Note: the PDK is modified. The flow below ran on IHP SG13G2 with a modified .lib file, in which the cells' delays, pin capacitances and power were randomly rescaled. The results are therefore not those of the original IHP SG13G2. The other PDK files (.lef, .gds, wire RC) are unchanged.

### src/rtl/spi_reg_pkg.sv
// Shared definitions for the SPI register transaction controller:
// command byte layout, default sizing and FSM state encoding.
package spi_reg_pkg;

    localparam int CMD_WR_BIT   = 7;
    localparam int CMD_INC_BIT  = 6;
    localparam int CMD_ADDR_MSB = 5;

    localparam int ADDR_W_DEF   = 6;
    localparam int NUM_REGS_DEF = 16;

    typedef enum logic [2:0] {
        IDLE,
        WR_DATA,
        RD_REQ,
        RD_CAP,
        RD_STREAM
    } state_e;

endpackage

### src/rtl/spi_reg_ctrl.sv
// Turns the SPI bridge byte stream into register-port reads and writes,
// with optional address auto-increment and a prefetched read path.
module spi_reg_ctrl
    import spi_reg_pkg::*;
#(
    parameter int ADDR_W   = ADDR_W_DEF,
    parameter int DATA_W   = 8,
    parameter int NUM_REGS = NUM_REGS_DEF
) (
    input  logic              clk,
    input  logic              rst,
    input  logic              cs_n,
    input  logic              byte_sync,
    input  logic [DATA_W-1:0] data_in,
    output logic [DATA_W-1:0] data_out,
    output logic [ADDR_W-1:0] reg_addr,
    output logic [DATA_W-1:0] reg_wdata,
    output logic              reg_we,
    output logic              reg_re,
    input  logic [DATA_W-1:0] reg_rdata
);

    state_e            state;
    state_e            state_nxt;
    logic [ADDR_W-1:0] addr;
    logic              inc;
    logic              addr_ok;

    assign addr_ok = int'(addr) < NUM_REGS;

    always_ff @(posedge clk) begin
        if (rst) state <= IDLE;
        else     state <= state_nxt;
    end

    // cs_n high ends the transaction from any state, including in-flight reads.
    always_comb begin
        state_nxt = state;
        if (cs_n) begin
            state_nxt = IDLE;
        end else begin
            unique case (state)
                IDLE:      if (byte_sync) state_nxt = data_in[CMD_WR_BIT] ? WR_DATA : RD_REQ;
                WR_DATA:   state_nxt = WR_DATA;
                RD_REQ:    state_nxt = RD_CAP;
                RD_CAP:    state_nxt = RD_STREAM;
                RD_STREAM: if (byte_sync) state_nxt = RD_REQ;
                default:   state_nxt = IDLE;
            endcase
        end
    end

    always_comb begin
        reg_re = (state == RD_REQ);
    end

    always_ff @(posedge clk) begin
        if (rst) begin
            addr      <= '0;
            inc       <= 1'b0;
            reg_addr  <= '0;
            reg_wdata <= '0;
            reg_we    <= 1'b0;
            data_out  <= '0;
        end else begin
            reg_we <= 1'b0;
            unique case (state)
                IDLE: begin
                    if (byte_sync && !cs_n) begin
                        addr     <= ADDR_W'(data_in[CMD_ADDR_MSB:0]);
                        inc      <= data_in[CMD_INC_BIT];
                        reg_addr <= ADDR_W'(data_in[CMD_ADDR_MSB:0]);
                    end
                end
                // A data byte arriving together with cs_n rising still commits.
                WR_DATA: begin
                    if (byte_sync) begin
                        reg_we    <= addr_ok;
                        reg_wdata <= data_in;
                        reg_addr  <= addr;
                        if (inc) addr <= addr + ADDR_W'(1);
                    end
                end
                RD_CAP: begin
                    data_out <= addr_ok ? reg_rdata : '0;
                end
                RD_STREAM: begin
                    if (byte_sync && !cs_n && inc) begin
                        addr     <= addr + ADDR_W'(1);
                        reg_addr <= addr + ADDR_W'(1);
                    end
                end
                default: ;
            endcase
            if (cs_n) data_out <= '0;
        end
    end

endmodule

### config.mk
export PLATFORM = ihp-sg13g2
export DESIGN_NAME = spi_reg_ctrl
export DESIGN_NICKNAME = d
export VERILOG_FILES = /design/src/rtl/spi_reg_pkg.sv /design/src/rtl/spi_reg_ctrl.sv
export SDC_FILE = /design/constraint.sdc
export NUM_CORES = 1
export LEC_CHECK = 0
export BUFFER_PORTS_ARGS = -buffer_cell sg13g2_buf_2
export CORE_AREA = 35 35 121 124
export CTS_BUF_LIST = sg13g2_buf_8
export DETAILED_ROUTE_END_ITERATION = 16
export DIE_AREA = 0 0 156 159
export HOLD_SLACK_MARGIN = 0.03
export LIB_FILES = /design/modified/sg13g2_stdcell_typ_1p20V_25C.lib
export PLACE_DENSITY = 0.72
export SLEW_MARGIN = 20
export SYNTH_ARGS = -nofsm -noshare
export SYNTH_HDL_FRONTEND = slang
export SYNTH_SLANG_ARGS = --single-unit
### constraint.sdc
create_clock -name clk -period 1.6 [get_ports clk]
set_input_delay 0.16 -clock clk [delete_from_list [all_inputs] [get_ports clk]]
set_output_delay 0.16 -clock clk [all_outputs]
set_load 0.01 [all_outputs]
### ihp-sg13g2_excerpts/config.mk
# Excerpt of ihp-sg13g2/config.mk
# A value set with ?= is a default, which the design's own settings replace.
export DONT_USE_CELLS += \
sg13g2_lgcp_1 \
sg13g2_sighold \
sg13g2_slgcp_1 \
sg13g2_dfrbp_2
export CORE_MARGIN ?= 17.5
export PLACE_DENSITY ?= 0.65
export MIN_ROUTING_LAYER    ?= Metal2
export MAX_ROUTING_LAYER    ?= Metal5
### ihp-sg13g2_excerpts/tech.lef
# Excerpt of ihp-sg13g2/lef/sg13g2_tech.lef
LAYER Metal1
  TYPE ROUTING ;
  DIRECTION HORIZONTAL ;
  PITCH 0.42 ;
  WIDTH 0.16 ;
END Metal1
LAYER Metal2
  TYPE ROUTING ;
  DIRECTION VERTICAL ;
  PITCH 0.48 ;
  WIDTH 0.20 ;
END Metal2
LAYER Metal3
  TYPE ROUTING ;
  DIRECTION HORIZONTAL ;
  PITCH 0.42 ;
  WIDTH 0.20 ;
END Metal3
LAYER Metal4
  TYPE ROUTING ;
  DIRECTION VERTICAL ;
  PITCH 0.48 ;
  WIDTH 0.20 ;
END Metal4
LAYER Metal5
  TYPE ROUTING ;
  DIRECTION HORIZONTAL ;
  PITCH 0.42 ;
  WIDTH 0.20 ;
END Metal5
# Excerpt of ihp-sg13g2/lef/sg13g2_stdcell.lef
SITE CoreSite
  CLASS CORE ;
  SIZE 0.48 BY 3.78 ;
END CoreSite
### ihp-sg13g2_excerpts/setRC.tcl
# Excerpt of ihp-sg13g2/setRC.tcl
# kohm/um and pF/um, for estimates until the routed wires are extracted.
set_layer_rc -layer Metal2 -resistance 2.53519E-03 -capacitance 1.69121E-04
set_layer_rc -layer Metal3 -resistance 1.54329E-03 -capacitance 1.82832E-04
set_layer_rc -layer Metal4 -resistance 6.31424E-04 -capacitance 1.66454E-04
set_layer_rc -layer Metal5 -resistance 6.84051E-04 -capacitance 8.57431E-05
set_wire_rc -signal -resistance 2.07259E-03 -capacitance 1.73072E-04
set_wire_rc -clock -resistance 2.48603E-03 -capacitance 1.44812E-04
### ihp-sg13g2_excerpts/modified/cells.lib
/* modified .lib: these are not the original PDK's values */
/* An excerpt, not the whole library; the values are the modified ones that the flow read. Cells:
   for some kinds of gate, the type with the most total area after synthesis (run 1). It also covers
   part of the worst setup path after synthesis (run 1). Some of that path's arcs have their delay
   table, with only the index points near the path's slews and loads. Where several tables fit an
   arc's edges, the slowest sets its delay; tables that set no delay on this path are left out. The
   other tables are samples, cut to their first index points. Everything else is left out. */
/* /design/modified/sg13g2_stdcell_typ_1p20V_25C.lib (modified) */
library (sg13g2_stdcell_typ_1p20V_25C) {
  delay_model : table_lookup;
  capacitive_load_unit (1,pf);
  leakage_power_unit : "1pW";
  time_unit : "1ns";
  voltage_unit : "1V";
  input_threshold_pct_fall : 50;
  input_threshold_pct_rise : 50;
  nom_voltage : 1.2;
  output_threshold_pct_fall : 50;
  output_threshold_pct_rise : 50;
  slew_lower_threshold_pct_fall : 20;
  slew_lower_threshold_pct_rise : 20;
  slew_upper_threshold_pct_fall : 80;
  slew_upper_threshold_pct_rise : 80;
  power_lut_template (POWER_7x7ds1) {
    variable_1 : input_transition_time;
    variable_2 : total_output_net_capacitance;
  }
  lu_table_template (TIMING_DELAY_7x7ds1) {
    variable_1 : input_net_transition;
    variable_2 : total_output_net_capacitance;
  }
  power_lut_template (passive_POWER_7x1ds1) {
    variable_1 : input_transition_time;
  }
  cell (sg13g2_a21oi_1) {
    area : 9.072;
    cell_leakage_power : 65.2519;
    pin (Y) {
      direction : "output";
      function : "!((A1*A2)+B1)";
      max_capacitance : 0.3;
      internal_power () {
        related_pin : "B1";
        rise_power (POWER_7x7ds1) {
          index_1 ("0.0186, 0.0966");
          index_2 ("0.001, 0.0234, 0.039");
          values ( \
            "0.00266778, 0.00320006, 0.00315096", \
            "0.00259707, 0.00290401, 0.00296115" \
          );
        }
      }
    }
    pin (A1) {
      direction : "input";
      capacitance : 0.0020796;
    }
    pin (A2) {
      direction : "input";
      capacitance : 0.00210415;
    }
    pin (B1) {
      direction : "input";
      capacitance : 0.00198602;
    }
  }
  cell (sg13g2_a21oi_2) {
    area : 14.5152;
    pin (Y) {
      direction : "output";
      function : "!((A1*A2)+B1)";
      max_capacitance : 0.6;
      timing () {
        related_pin : "A2";
        timing_sense : negative_unate;
        timing_type : combinational;
        cell_fall (TIMING_DELAY_7x7ds1) {
          index_1 ("0.0186, 0.0966");
          index_2 ("0.001, 0.0468");
          values ( \
            "0.0411324, 0.139304", \
            "0.0693875, 0.177065" \
          );
        }
      }
    }
    pin (A1) {
      direction : "input";
      capacitance : 0.004011;
    }
    pin (A2) {
      direction : "input";
      capacitance : 0.00419539;
    }
    pin (B1) {
      direction : "input";
      capacitance : 0.00389168;
    }
  }
  cell (sg13g2_a221oi_1) {
    area : 14.5152;
    pin (Y) {
      direction : "output";
      function : "!((A1*A2)+(B1*B2)+C1)";
      max_capacitance : 0.3;
      timing () {
        related_pin : "C1";
        timing_sense : negative_unate;
        timing_type : combinational;
        when : "(!A1 * !A2 * B1 * !B2)";
        cell_rise (TIMING_DELAY_7x7ds1) {
          index_1 ("0.0186, 0.0966, 0.174");
          index_2 ("0.001, 0.0234, 0.039");
          values ( \
            "0.0614438, 0.230164, 0.345114", \
            "0.0901257, 0.262782, 0.378235", \
            "0.110385, 0.295169, 0.410505" \
          );
        }
      }
    }
    pin (A1) {
      direction : "input";
      capacitance : 0.00204692;
    }
    pin (A2) {
      direction : "input";
      capacitance : 0.0020717;
    }
    pin (B1) {
      direction : "input";
      capacitance : 0.00201793;
    }
    pin (B2) {
      direction : "input";
      capacitance : 0.00208421;
    }
    pin (C1) {
      direction : "input";
      capacitance : 0.00197057;
    }
  }
  cell (sg13g2_and2_1) {
    area : 9.072;
    cell_leakage_power : 125.225;
    pin (X) {
      direction : "output";
      function : "(A*B)";
      max_capacitance : 0.3;
      timing () {
        related_pin : "A";
        timing_sense : positive_unate;
        timing_type : combinational;
        cell_rise (TIMING_DELAY_7x7ds1) {
          index_1 ("0.0186, 0.0966");
          index_2 ("0.001, 0.0234");
          values ( \
            "0.0676235, 0.137784", \
            "0.100457, 0.17161" \
          );
        }
      }
    }
    pin (A) {
      direction : "input";
      capacitance : 0.00251713;
    }
    pin (B) {
      direction : "input";
      capacitance : 0.00251076;
    }
  }
  cell (sg13g2_buf_8) {
    area : 23.5872;
    cell_leakage_power : 768.886;
    pin (X) {
      direction : "output";
      function : "A";
      max_capacitance : 2.4;
      timing () {
        related_pin : "A";
        timing_sense : positive_unate;
        timing_type : combinational;
        cell_rise (TIMING_DELAY_7x7ds1) {
          index_1 ("0.174, 0.3294");
          index_2 ("0.001, 0.1872");
          values ( \
            "0.145479, 0.238935", \
            "0.189228, 0.288173" \
          );
        }
      }
    }
    pin (A) {
      direction : "input";
      capacitance : 0.00822315;
    }
  }
  cell (sg13g2_dfrbpq_1) {
    area : 48.9888;
    cell_leakage_power : 515.621;
    pin (Q) {
      direction : "output";
      function : "IQ";
      max_capacitance : 0.3;
      timing () {
        related_pin : "CLK";
        timing_sense : non_unate;
        timing_type : rising_edge;
        cell_fall (TIMING_DELAY_7x7ds1) {
          index_1 ("0.0186, 0.0966, 0.174");
          index_2 ("0.001, 0.0234, 0.039");
          values ( \
            "0.155828, 0.211209, 0.246168", \
            "0.193813, 0.249322, 0.284419", \
            "0.219349, 0.274828, 0.309887" \
          );
        }
      }
    }
    pin (CLK) {
      direction : "input";
      capacitance : 0.0026035;
      internal_power () {
        rise_power (passive_POWER_7x1ds1) {
          index_1 ("0.0186, 0.0966, 0.174");
          values ( \
            "0.00972118, 0.00938124, 0.00940447" \
          );
        }
      }
    }
    pin (D) {
      direction : "input";
      capacitance : 0.00133444;
    }
    pin (RESET_B) {
      direction : "input";
      capacitance : 0.00478146;
    }
    ff (IQ,IQN) {
      clear : "RESET_B'";
      clocked_on : "CLK";
      next_state : "D";
    }
  }
  cell (sg13g2_inv_1) {
    area : 5.4432;
    cell_leakage_power : 45.3623;
    pin (Y) {
      direction : "output";
      function : "!(A)";
      max_capacitance : 0.3;
      timing () {
        related_pin : "A";
        timing_sense : negative_unate;
        timing_type : combinational;
        cell_rise (TIMING_DELAY_7x7ds1) {
          index_1 ("0.0186, 0.0966");
          index_2 ("0.001, 0.0234");
          values ( \
            "0.0345487, 0.142627", \
            "0.0669201, 0.213997" \
          );
        }
      }
    }
    pin (A) {
      direction : "input";
      capacitance : 0.00252336;
    }
  }
  cell (sg13g2_mux2_1) {
    area : 18.144;
    cell_leakage_power : 147.803;
    pin (X) {
      direction : "output";
      function : "(!S*A0)+(S*A1)";
      max_capacitance : 0.3;
      timing () {
        related_pin : "A0";
        timing_sense : positive_unate;
        timing_type : combinational;
        cell_rise (TIMING_DELAY_7x7ds1) {
          index_1 ("0.0186, 0.0966, 0.174");
          index_2 ("0.001, 0.0234, 0.039");
          values ( \
            "0.0816506, 0.154637, 0.200513", \
            "0.118354, 0.191684, 0.23766", \
            "0.14333, 0.217583, 0.263707" \
          );
        }
      }
    }
    pin (A0) {
      direction : "input";
      capacitance : 0.00255811;
    }
    pin (A1) {
      direction : "input";
      capacitance : 0.00265384;
    }
    pin (S) {
      direction : "input";
      capacitance : 0.00464629;
    }
  }
  cell (sg13g2_nand2_1) {
    area : 7.2576;
    cell_leakage_power : 57.6844;
    pin (Y) {
      direction : "output";
      function : "!(A*B)";
      max_capacitance : 0.3;
      internal_power () {
        related_pin : "B";
        rise_power (POWER_7x7ds1) {
          index_1 ("0.0186, 0.0966, 0.174");
          index_2 ("0.001, 0.0234, 0.039");
          values ( \
            "0.00218669, 0.00235208, 0.00232441", \
            "0.00201568, 0.00219948, 0.00220531", \
            "0.0021461, 0.00213035, 0.00217195" \
          );
        }
      }
    }
    pin (A) {
      direction : "input";
      capacitance : 0.00265506;
    }
    pin (B) {
      direction : "input";
      capacitance : 0.00273987;
    }
  }
  cell (sg13g2_nand2b_1) {
    area : 9.072;
    pin (Y) {
      direction : "output";
      function : "!(!A_N*B)";
      max_capacitance : 0.3;
      timing () {
        related_pin : "A_N";
        timing_sense : positive_unate;
        timing_type : combinational;
        cell_rise (TIMING_DELAY_7x7ds1) {
          index_1 ("0.0186, 0.0966");
          index_2 ("0.001, 0.0234");
          values ( \
            "0.087511, 0.197506", \
            "0.143541, 0.254495" \
          );
        }
      }
    }
    pin (A_N) {
      direction : "input";
      capacitance : 0.00206281;
    }
    pin (B) {
      direction : "input";
      capacitance : 0.00278334;
    }
  }
  cell (sg13g2_nor2_1) {
    area : 7.2576;
    cell_leakage_power : 101.996;
    pin (Y) {
      direction : "output";
      function : "!(A+B)";
      max_capacitance : 0.3;
      timing () {
        related_pin : "A";
        timing_sense : negative_unate;
        timing_type : combinational;
        cell_rise (TIMING_DELAY_7x7ds1) {
          index_1 ("0.0186, 0.0966");
          index_2 ("0.001, 0.0234, 0.039");
          values ( \
            "0.0419479, 0.172917, 0.262696", \
            "0.0656106, 0.20404, 0.294121" \
          );
        }
      }
    }
    pin (A) {
      direction : "input";
      capacitance : 0.00203726;
    }
    pin (B) {
      direction : "input";
      capacitance : 0.00195577;
    }
  }
  cell (sg13g2_o21ai_1) {
    area : 9.072;
    cell_leakage_power : 86.1152;
    pin (Y) {
      direction : "output";
      function : "!((A1+A2)*B1)";
      max_capacitance : 0.3;
      timing () {
        related_pin : "A1";
        timing_sense : negative_unate;
        timing_type : combinational;
        cell_rise (TIMING_DELAY_7x7ds1) {
          index_1 ("0.0186, 0.0966");
          index_2 ("0.001, 0.0234, 0.039");
          values ( \
            "0.0815466, 0.272825, 0.4038", \
            "0.116325, 0.312359, 0.44368" \
          );
        }
      }
    }
    pin (A1) {
      direction : "input";
      capacitance : 0.0023938;
    }
    pin (A2) {
      direction : "input";
      capacitance : 0.00237183;
    }
    pin (B1) {
      direction : "input";
      capacitance : 0.00227884;
    }
  }
  cell (sg13g2_or3_1) {
    area : 12.7008;
    cell_leakage_power : 103.635;
    pin (X) {
      direction : "output";
      function : "(A+B+C)";
      max_capacitance : 0.3;
      timing () {
        related_pin : "A";
        timing_sense : positive_unate;
        timing_type : combinational;
        cell_rise (TIMING_DELAY_7x7ds1) {
          index_1 ("0.0186, 0.0966, 0.174");
          index_2 ("0.001, 0.0234, 0.039");
          values ( \
            "0.0948979, 0.19433, 0.258583", \
            "0.155, 0.255011, 0.319206", \
            "0.195861, 0.297478, 0.361617" \
          );
        }
      }
    }
    pin (A) {
      direction : "input";
      capacitance : 0.00236075;
    }
    pin (B) {
      direction : "input";
      capacitance : 0.00230014;
    }
    pin (C) {
      direction : "input";
      capacitance : 0.0021868;
    }
  }
  cell (sg13g2_tiehi) {
    area : 7.2576;
    cell_leakage_power : 54.5821;
    pin (L_HI) {
      direction : "output";
      function : "1";
    }
  }
  cell (sg13g2_xnor2_1) {
    area : 14.5152;
    cell_leakage_power : 107.122;
    pin (Y) {
      direction : "output";
      function : "!(A^B)";
      max_capacitance : 0.3;
      timing () {
        related_pin : "A";
        timing_sense : non_unate;
        timing_type : combinational;
        cell_rise (TIMING_DELAY_7x7ds1) {
          index_1 ("0.0186, 0.0966, 0.174");
          index_2 ("0.001, 0.0234, 0.039");
          values ( \
            "0.0647314, 0.221834, 0.328853", \
            "0.097506, 0.260114, 0.367566", \
            "0.117866, 0.293177, 0.401557" \
          );
        }
      }
    }
    pin (A) {
      direction : "input";
      capacitance : 0.00393525;
    }
    pin (B) {
      direction : "input";
      capacitance : 0.00356182;
    }
  }
}
(results with the modified .lib)
* Word level (Yosys, flattened, before mapping) *
Cells that the tools add are included.

storage, ports and cells
  memories = 0
  input bits = 20
  bits in read-only memories = 0
  RAM bits = 0
  logic and storage cells = 45
  latch bits = 0
  output and inout port bits = 24
  bits in registers = 33

operators by class
  eq/ne operators = 10
  divide/modulo/power cells = 0
  add/sub/neg operators = 1
  mux-type cells = 12
  bitwise gates (word level) = 2
  multiply operators = 0
  reduce and logical (&&, ||, !) cells = 12
  shifts and indexed selects = 0
  magnitude comparators = 1

operators by type and width
  cell                   number
  $pmux W6 S3            2
  $mux W6                5
  $pmux W3 S5            1
  $ne A2 B2 Y1 const B   6
  $mux W8                1
  $add A6 B1 Y6 const B  1
  $eq A3 B2 Y1 const B   2
  $lt A6 B5 Y1 const B   1
  $mux W3                2
  $reduce_and A2 Y1      3
  $reduce_and A5 Y1      1
  $reduce_and A4 Y1      1
  $eq A3 B1 Y1 const B   1
  $eq A3 B3 Y1 const B   1
  $logic_not A3 Y1       1
  $reduce_bool A3 Y1     1
  $reduce_or A3 Y1       1
  $logic_and A1 B1 Y1    2
  $mux W2                1
  $not A1 Y1             2
  $reduce_or A2 Y1       1
  $logic_not A1 Y1       1

* Longest topological paths before layout *
Gate-level depths: netlist (run 1).

  word-level depth = 5
  gate-level depth with buffers = 6
  mapped depth without buffers = 5

* Least setup slack after synthesis (run 1) *
Ideal clock, no wire load.

  kind = register to register
  from = register state[1]
  to = register reg_addr[0]
  setup time = 127 ps
  cell stages (with the launch flop) = 6
  buffers on the path = 1
  slack = 514 ps
  clock period less this slack = 1086 ps
  arrival time = 959 ps
  data required time = 1473 ps
  path through = dfrbpq_1 -> nand2b_2 -> a221oi_1 -> buf_8 -> nand2b_1 -> a21oi_2

on the way
  longest elaborated chain between the ends = 3
  elaborated cells between the ends (all ways) = 9
  those cells by class = 5 x eq/ne; 1 x mux; 3 x reduce/logical

ends and longest elaborated chain
  what                                                          RTL line            text
  from (decl)                                                   spi_reg_ctrl.sv:23  state_e state;
  from (signal assigned)                                        spi_reg_ctrl.sv:33  else state <= state_nxt;
  $eq A3 B3 Y1 (tied with other cells)                          spi_reg_ctrl.sv:67  unique case (state)
  $ne A2 B2 Y1 (no line) or $reduce_bool A3 Y1 (tied branches)  n/a
  $reduce_and A4 Y1 (no line)                                   n/a
  to (signal assigned)                                          spi_reg_ctrl.sv:72  reg_addr <= ADDR_W'(data_in[CMD_ADDR_MSB:0]);
  to (signal assigned)                                          spi_reg_ctrl.sv:80  reg_addr <= addr;
  to (signal assigned)                                          spi_reg_ctrl.sv:90  reg_addr <= addr + ADDR_W'(1);
  to (decl)                                                     spi_reg_ctrl.sv:16  output logic [ADDR_W-1:0] reg_addr,

Parallel ways exist; a longest one is shown, timed or not.
A chain may end at the register's enable or synchronous reset.

* Final worst setup path (run 1) *
  from = register state[0]
  to = register reg_addr[4]

Same word-level chain as after synthesis.

* Use of the excerpt's cells after synthesis (run 1) *
cells by type
  library cell                   number  area (µm²)
  dfrbpq_1                       33      1616.6
  a21oi_1                        29      263.1
  nand2_1                        33      239.5
  o21ai_1                        14      127.0
  mux2_1                         6       108.9
  nand2b_1                       9       81.6
  nor2_1                         9       65.3
  a21oi_2                        4       58.1
  xnor2_1                        4       58.1
  inv_1                          9       49.0
  a221oi_1                       3       43.5
  buf_8                          1       23.6
  and2_1                         2       18.1
  or3_1                          1       12.7
  tiehi                          1       7.3
  types not in the excerpt (17)  45      469.7
  total                          203     3242.1

* Cell delays on the worst setup path before layout (run 1) *
Ideal clock, no wire load.

launch
  kind = register to register
  launch clock arrival = 0.0000 ns

arcs
  library cell  timing arc  edges       input slew (ns)  fanout  load (pF)  arc delay (ns)  arrival at the output (ns)
  dfrbpq_1      CLK->Q      rise->fall  0.0000           8       0.0179     0.1884          0.1884
  nand2b_2      A_N->Y      fall->fall  0.0635           6       0.0153     0.2330          0.4214
  a221oi_1      C1->Y       fall->rise  0.1017           3       0.0130     0.1848          0.6062
  buf_8         A->X        rise->rise  0.2330           10      0.0233     0.1735          0.7797
  nand2b_1      A_N->Y      rise->rise  0.0432           1       0.0043     0.1212          0.9009
  a21oi_2       A2->Y       rise->fall  0.0632           1       0.0013     0.0580          0.9590

end of the path
  arrival time = 0.9590 ns
  data required time = 1.4732 ns
  slack = 0.5142 ns

(results with the modified .lib)
==> out/metrics.sh, run 1 <==
TIMING.CRITICAL_PATH.MODE_CELL='sg13g2_buf_1'
MOST-COMMON-LAYOUT-CELLS='sg13g2_buf_2, sg13g2_nand2_1, sg13g2_dfrbpq_1, sg13g2_tiehi, sg13g2_a21oi_1'
ANTENNA_NETS_POST_ROUTE=0
CTS_MAX_PATH_BUFFERS=2
HOLD_PATH.STARTPOINT='rst'
FIN_SKEW_NS=0.00283
POST_CTS_HOLD_BUFFER_COUNT=0
YS_SEQ_ELEMENTS=33
FINAL.SETUP.WORST_SLACK_NS=0.240
VIASPERCELL=5.45
TOTALPOWERFINAL_uW=1760
STATIC-LEAKAGE-POWER_uW=0.192
POSTSYNTH.TOPFLOPCELL='sg13g2_dfrbpq_1'
POST-CTS-SETUP-BUFFERS=0
FINAL.FILL_COUNT=416
CTS.REPAIR.RESIZED=0
WORST_R2R_SRC='state[0]$_SDFFE_PP0P_'
FP.DIEW_UM=156
MAX_STAGE_DELAY_NS=0.20
DRT_FIRST_ITER_VIOLATIONS=85
DIODES_INSERTED=0
CTS_TREE='built'
MAXIMUM_NUMBER_OF_PINS_ON_ONE_NET_BEFORE_GLOBAL_ROUTE_REPAIR=9
ENDPOINT_REQUIRED_TIME_ON_THE_CRITICAL_PATH_NS=1.69
CRITICALPATHCATEGORY='reg2reg'
GRT_REMAINING_OVERFLOW=0
WELL_TAP_COUNT=0
CRITICAL_PATH.CELL_CHAIN='buf_1 -> buf_1 -> nor2_1 -> nand2_1 -> inv_1 -> a21o_1 -> nor2b_1'
DIE_AREA_SQ_UM=24800
GRT_SETUP_UNREPAIRED='false'
CTS.HTREE.LEVELS=3
WORST_SETUP_PATH_STARTPOINT='state[0]$_SDFFE_PP0P_'
WORST_PIN_SLEW_NS=0.357
SLEW-LIMIT-HEADROOM_PCT=85.8
NUMCTSBUFFERS=9
INITIAL_ANTENNA_VIOLATION_COUNT=0
INITIAL_STANDARD_CELL_UTILIZATION_OF_THE_CORE_PCT=45.4
SYN-CELL-AREA_SQ_UM=3240
RUN_STATUS='completed'
REGTOREGENDPOINT='reg_addr[4]$_SDFFE_PP0P_'
CRIT_PATH_END_KIND='register'
FINALWORSTPATHREQUIREDPERIOD_NS=1.36
NUMPORTBUFFERS=43
SYNTH_WARNINGS=1
WORSTHOLDENDPOINT='reg_addr[1]$_SDFFE_PP0P_'
REPORT.FINAL.SETUP_VIOL=0
R2R_SLACK_NS=0.24
AREA_DELTA_SYNTH_FINAL_PCT=27.5
SYN-INSTANCE-COUNT=203
IO_PINS=44
PLACED_CELL_AREA_SQ_UM=3880
SETUP_TNS_FINAL_NS=0
YOSYS_CELL_TYPES=32
IR_DROP_uV=5220
FIN_NETS=315
SHARE_OF_FINAL_LAYOUT_STANDARD_CELLS_STRONGER_THAN_DRIVE_STRENGTH_1_PCT=20.7
CTSROOTBUFFERMASTER='sg13g2_buf_8'
WL_PER_CELL_UM=24.6
ROUTED_WL_UM=7370
SEQ_AREA_FRAC_SYNTH_PCT=49.9
MAX_CAP_VIOLATIONS=0
HOLD_FAILS_FINAL_RPT=0
POWER_DENSITY_nW_PER_UM2=425
SYN_AVG_CELL_AREA_SQ_UM=16.0
VERTICAL_DIE_DIMENSION_UM=159
REG_CLK_SLEW_REPORTED_PATHS_NS=0.03
TIMING.HOLD.WORST.CLASS='in2reg'
CORE.ROWCOUNT=22
CLOCK-SINKS=33
REPORT.FINAL.SLEW_VIOL_COUNT=0
FINAL_DESIGN_AREA_NO_FILL_SQ_UM=4130
R2R_CELLS=7
PLACE_HPWL_UM=6040
FINAL_COMMON_CELL='sg13g2_buf_2'
TIMING.FINAL.CRIT_SHARE_PCT=85.0
MAXCLOCKFREQUENCY_GHz=0.735
GLOBALROUTETOTALUTIL_PCT=4.01
FINAL_CORE_DENSITY_PCT=57.8
WORST-PATH-MAX-FANOUT=8
FINALWEIGHTEDCONGESTION=0.527
PINS_OVER_THEIR_FANOUT_LIMIT=0
TIMING.CRITICAL_PATH.ARRIVAL_NS=1.45
FIRST_GLOBAL_VIAS=1675
VIAS=1634
CORE_REGION_AREA_SQ_UM=7150
DRT-PASS1-ITER-COUNT=4
CRITPATHSLOWESTCELL='sg13g2_dfrbpq_1'
GRT_FIRST_PASS_WIRELENGTH_UM=11000
PRECTSSETUPSLACK_NS=0.280
START_KIND='register'
HOLD_DEPTH=2
INSERTION_DELAY_NS=0.21
DETAIL_ROUTE.DRC_VIOLATIONS=0
-- worst max-delay path: cells and delay by family (launching register included) --
family                 cells  cell delay, ns
flip-flops                 1            0.20
AND/OR/NAND/NOR            3            0.43
AO/OA/AOI/OAI              1            0.13
buffers and inverters      3            0.46
-- metal layers --
layer	global-route usage, %	wire, um
Metal5	0	0
Metal4	0	149
Metal3	6.31	3150
Metal2	10.0	4070
-- sequential cells by signal (all words and copies together), names as in the netlist --
signal     cells
inc            1
reg_addr       6
addr           6
state          3
data_out       8
reg_wdata      8
reg_we         1
-- cell usage after synthesis, drive strengths merged, types with 2 or more instances --
| master | number | area, sq um |
|---|---|---|
| a21o | 4 | 50.8 |
| a21oi | 33 | 321 |
| a221oi | 3 | 43.5 |
| a22oi | 5 | 54.2 |
| and2 | 2 | 18.1 |
| buf | 6 | 68.9 |
| dfrbpq | 33 | 1620 |
| inv | 9 | 49.0 |
| mux2 | 6 | 109 |
| nand2 | 35 | 261 |
| nand2b | 10 | 96.2 |
| nand3 | 10 | 90.7 |
| nand3b | 2 | 25.4 |
| nor2 | 11 | 87.1 |
| nor2b | 5 | 45.4 |
| nor3 | 4 | 43.5 |
| nor4 | 2 | 21.8 |
| o21ai | 14 | 127 |
| xnor2 | 4 | 58.1 |
-- final cells by class --
| class | instances | area (sq um) | share of cell area [%] |
|---|---|---|---|
| sequential | 33 | 1620 | 39.1 |
| multi-input combinational | 154 | 1500 | 36.3 |
| timing repair buffer | 55 | 477 | 11.5 |
| tie | 33 | 240 | 5.79 |
| clock buffer | 9 | 212 | 5.14 |
| inverter | 9 | 49.0 | 1.19 |
| clock inverter | 7 | 38.1 | 0.922 |
-- power breakdown --
group	switching, uW	internal (uW)	total [uW]
Sequential	14.2	1010	1030
Combinational	74.5	59.8	134
Clock	232	363	595
-- cell families after synthesis --
logic type | after synthesis | synth area share (%)
AO/OA/AOI/OAI | 59 | 18.4
XOR/XNOR | 5 | 2.24
buffers and inverters | 15 | 3.64
flip-flops | 33 | 49.9
multiplexers | 6 | 3.36
other | 1 | 0.224
AND/OR/NAND/NOR | 84 | 22.3
-- worst max-delay path by stage --
stage	end	slack (ns)	depth (start not counted)
3_3_place_gp	reg_addr[1]$_SDFFE_PP0P_	0.32	7
5_1_grt	addr[1]$_SDFFE_PP0P_	0.13	6
2_1_floorplan	reg_addr[0]$_SDFFE_PP0P_	0.51	5
4_1_cts	reg_addr[4]$_SDFFE_PP0P_	0.26	7
6_report	reg_addr[4]$_SDFFE_PP0P_	0.24	7
3_5_place_dp	addr[5]$_SDFFE_PP0P_	0.28	6
-- per-stage QoR --
stage                     cells  hold WS [ns]
after detailed placement    284         0.287
after CTS                   300        0.0995
after global routing        300        0.0998
final                       300         0.108
after global placement      284         0.278
after floorplan             235         0.213
(Power assumes the default switching activity.)
==> run 2: changes to the inputs <==
Settings changed: ABC_AREA set to 1.
(results with the modified .lib)
==> run 2 against run 1 <==
Die area did not move. Flip-flop and latch count did not move. Setup slack got worse by 0.013 ns. Power rose by 0.81%. Global-route usage fell by 0.15 points. Register-to-register slack barely moved. Sequential power barely moved. First-iteration DRC count fell by 36%. Synthesized cell count rose by 9.9%. Via count fell by 3.5%. Critical endpoint is now reg_addr[1]$_SDFFE_PP0P_.
==> out/metrics.sh, run 2 <==
INITIAL_STANDARD_CELL_UTILIZATION_OF_THE_CORE_PCT=44.9  # -0.51 points
TIMING.CRITICAL_PATH.ARRIVAL_NS=1.45  # about the same
COMMONEST_CELLS_POST_SYNTH='sg13g2_nor2_1, sg13g2_nor3_1, sg13g2_dfrbpq_1'
CTS_MAX_PATH_BUFFERS=2  # unchanged
SYN-INSTANCE-COUNT=223  # +9.9%
DIE_AREA_SQ_UM=24800  # unchanged
ENDPOINT_REQUIRED_TIME_ON_THE_CRITICAL_PATH_NS=1.68  # about the same
NUMCTSBUFFERS=9  # unchanged
WORST_R2R_SRC='state[0]$_SDFFE_PP0P_'
R2R_SLACK_NS=0.23  # about the same
YS_SEQ_ELEMENTS=33  # unchanged
DIODES_INSERTED=0  # unchanged
SYNTH-SIMPLE-AREA-SHARE_PCT=36.4  # +14 points
INSERTION_DELAY_NS=0.21  # about the same
MAXCLOCKFREQUENCY_GHz=0.728  # -0.97%
SYNTH-COMPOUND-AREA-SHARE_PCT=5.66  # -13 points
MAX_CAP_VIOLATIONS=0  # unchanged
CRITICALPATHCATEGORY='reg2reg'
CORE.ROWCOUNT=22  # unchanged
GRT_REMAINING_OVERFLOW=0  # unchanged
DRT_FIRST_ITER_VIOLATIONS=54  # -36%
CLOCK-SINKS=33  # unchanged
TIMING.HOLD.WORST.CLASS='in2reg'
MOST-COMMON-LAYOUT-CELLS='sg13g2_nor2_1, sg13g2_buf_2, sg13g2_nor3_1, sg13g2_dfrbpq_1, sg13g2_tiehi'
HOLD_DEPTH=3  # +1
SHARE_OF_FINAL_LAYOUT_STANDARD_CELLS_STRONGER_THAN_DRIVE_STRENGTH_1_PCT=20.6  # -0.042 points
SYNTHDOMINANTCELLAREASHARE_PCT=50.4  # +0.56 points
PLACE_HPWL_UM=5510  # -8.8%
WORST_PIN_SLEW_NS=0.264  # -0.0928 ns
R2R_CELLS=9  # +2
CRITPATHSLOWESTCELL='sg13g2_dfrbpq_1'
CRIT_PATH_END_KIND='register'
BIGGESTREGSBYFLOPS='data_out: 8 flops, reg_wdata: 8 flops'
VIASPERCELL=4.93  # -9.6%
REPORT.FINAL.SETUP_VIOL=0  # unchanged
TIMING.FINAL.CRIT_SHARE_PCT=85.9  # +0.84 points
VIAS=1576  # -3.5%
IO_PINS=44  # unchanged
SYNTH_AREA_LEADER_CELL='sg13g2_dfrbpq_1'
MULTIPLEXER_SHARE_OF_THE_SYNTHESIZED_AREA_PCT=0  # -3.4 points
POWER_DENSITY_nW_PER_UM2=429  # +1.1%
FIN_SKEW_NS=0.00460  # +0.00177 ns
SYNTH_COMB_AREA_LEADER='simple AND/OR/NAND/NOR gates'
WL_PER_CELL_UM=21.1  # -14%
POST_CTS_HOLD_BUFFER_COUNT=0  # unchanged
CRIT_PATH_END='reg_addr[1]$_SDFFE_PP0P_'
FINALWORSTPATHREQUIREDPERIOD_NS=1.37  # +0.0134 ns
ANTENNA_NETS_POST_ROUTE=0  # unchanged
CORE_REGION_AREA_SQ_UM=7150  # unchanged
SLEW-LIMIT-HEADROOM_PCT=89.5  # +3.7 points
POST_SYNTH_XOR_AREA_FRACTION_PCT=1.81  # -0.43 points
SETUP_TNS_FINAL_NS=0  # unchanged
SYNTH_WARNINGS=1  # unchanged
FIN_NETS=335  # +6.3%
AREA_DELTA_SYNTH_FINAL_PCT=28.5
START_KIND='register'
SYN_AVG_CELL_AREA_SQ_UM=14.4  # -10%
YS_TOP_CELLS_BY_AREA='sg13g2_dfrbpq_1, sg13g2_nor2_1, sg13g2_nor3_1, sg13g2_nor2b_1, sg13g2_a21oi_1'
GLOBALROUTETOTALUTIL_PCT=3.86  # -0.15 points
NUMPORTBUFFERS=43  # unchanged
IR_DROP_uV=3920  # -25%
CRITICAL_PATH.CELL_CHAIN='nor2_1 -> inv_1 -> nor2b_1 -> nor2_1 -> buf_1 -> inv_1 -> o21ai_1 -> nor2_1 -> nor3_1'
DRT-PASS1-ITER-COUNT=4  # unchanged
CTS.REPAIR.RESIZED=0  # unchanged
REPORT.FINAL.SLEW_VIOL_COUNT=0  # unchanged
FINAL_COMMON_CELL='sg13g2_nor2_1'
CTS_TREE='built'
HOLD_FAILS_FINAL_RPT=0  # unchanged
REG_CLK_SLEW_REPORTED_PATHS_NS=0.03  # about the same
TIMING.CRITICAL_PATH.MODE_CELL='sg13g2_nor2_1'
FP.DIEW_UM=156  # unchanged
GRT_SETUP_UNREPAIRED='false'
POSTSYNTH.TOPFLOPCELL='sg13g2_dfrbpq_1'
RUN_STATUS='completed'
STATIC-LEAKAGE-POWER_uW=0.197  # +2.6%
TOTALPOWERFINAL_uW=1770  # +0.81%
POST-CTS-SETUP-BUFFERS=0  # unchanged
MAX_STAGE_DELAY_NS=0.23  # +0.03 ns
WELL_TAP_COUNT=0  # unchanged
ROUTED_WL_UM=6750  # -8.4%
FINALWEIGHTEDCONGESTION=0.515  # -2.3%
CTSROOTBUFFERMASTER='sg13g2_buf_8'
VERTICAL_DIE_DIMENSION_UM=159  # unchanged
YOSYSMOSTFREQUENTCELL='sg13g2_nor2_1'
PRECTSSETUPSLACK_NS=0.268  # -0.0121 ns
YOSYS_CELL_TYPES=19  # -41%
GRT_FIRST_PASS_WIRELENGTH_UM=10600  # -3.9%
INITIAL_ANTENNA_VIOLATION_COUNT=0  # unchanged
SYN-CELL-AREA_SQ_UM=3210  # -1.1%
PINS_OVER_THEIR_FANOUT_LIMIT=0  # unchanged
DETAIL_ROUTE.DRC_VIOLATIONS=0  # unchanged
WORST-PATH-MAX-FANOUT=8  # unchanged
FINAL.SETUP.WORST_SLACK_NS=0.226  # -0.0134 ns
FIRST_GLOBAL_VIAS=1673  # -0.12%
WORST_SETUP_PATH_STARTPOINT='state[0]$_SDFFE_PP0P_'
REGTOREGENDPOINT='reg_addr[1]$_SDFFE_PP0P_'
SEQ_AREA_FRAC_SYNTH_PCT=50.4  # +0.56 points
MAXIMUM_NUMBER_OF_PINS_ON_ONE_NET_BEFORE_GLOBAL_ROUTE_REPAIR=9  # unchanged
CTS.HTREE.LEVELS=3  # unchanged
[run 2: cell count changes in the layout (fill, tap and decap cells not counted), moves of 6 or more]
cell / before / now
sg13g2_inv_1: 16 / 23
sg13g2_mux2_1: 6 / 0
sg13g2_nand3_1: 10 / 0
sg13g2_nor3_1: 3 / 35
sg13g2_nor2b_1: 5 / 18
sg13g2_a21oi_1: 29 / 14
sg13g2_nor2_1: 9 / 73
sg13g2_nand2b_1: 9 / 0
sg13g2_nand2_1: 33 / 5
sg13g2_o21ai_1: 14 / 2
[run 2: critical path: cells and delay by family, from the launching register on]
family | cells | cell delay [ns]
simple gates | 5 | 0.48
compound gates | 1 | 0.12
flops | 1 | 0.23
buf+inv | 3 | 0.42
[run 2: final cells by class]
class,count,area [sq um]
Clock inverter,7,38.1
Inverter,22,145
Timing Repair Buffer,53,463
Clock buffer,9,212
Tie cell,33,240
Sequential cell,33,1620
Multi-Input combinational cell,163,1410
Fill cell,423,3020
[run 2: cells by family (layout without fill, tap and decap cells)]
kind of cell              after synthesis  count (layout)
and+or+nand+nor                       140             140
DFF                                    33              33
buffers and inverters                  26              91
AOI/OAI and AO/OA                      19              19
xor gates and xnor gates                4               4
other                                   1              33
[run 2: worst min path at each step]
stage,startpoint,end,slack (ns)
2_1_floorplan,data_in[6],inc$_SDFFE_PP0P_,0.26
3_3_place_gp,data_out[5]$_SDFFE_PP0P_,data_out[5]$_SDFFE_PP0P_,0.29
3_5_place_dp,data_out[6]$_SDFFE_PP0P_,data_out[6]$_SDFFE_PP0P_,0.29
4_1_cts,data_in[6],inc$_SDFFE_PP0P_,0.13
5_1_grt,data_in[4],reg_wdata[4]$_SDFFE_PP0P_,0.13
6_report,data_in[6],inc$_SDFFE_PP0P_,0.14
[run 2: metal layers]
| layer | vias up | track usage (%) | wire [um] |
|---|---|---|---|
| Metal1 | 902 | - | - |
| Metal2 | 648 | 9.63 | 3730 |
| Metal3 | 24 | 6.11 | 2890 |
| Metal4 | 2 | 0 | 111 |
| Metal5 | - | 0 | 19 |
[run 2: where the power goes]
group / switching (uW) / internal [uW] / total [uW]
registers: 14.4 / 1020 / 1040
clock network: 230 / 363 / 593
logic: 78.5 / 62.7 / 141
total: 323 / 1450 / 1770
[run 2: through the flow]
| step | util, % | cells | hold slack (ns) | instance area, sq um |
|---|---|---|---|---|
| 2_1_floorplan | - | 255 | 0.262 | 3440 |
| 3_5_place_dp | 54.2 | 304 | 0.289 | 3870 |
| 3_3_place_gp | 54.2 | 304 | 0.286 | 3870 |
| 4_1_cts | 57.7 | 320 | 0.127 | 4120 |
| 5_1_grt | 57.7 | 320 | 0.133 | 4120 |
| 6_report | 57.7 | 320 | 0.138 | 4120 |
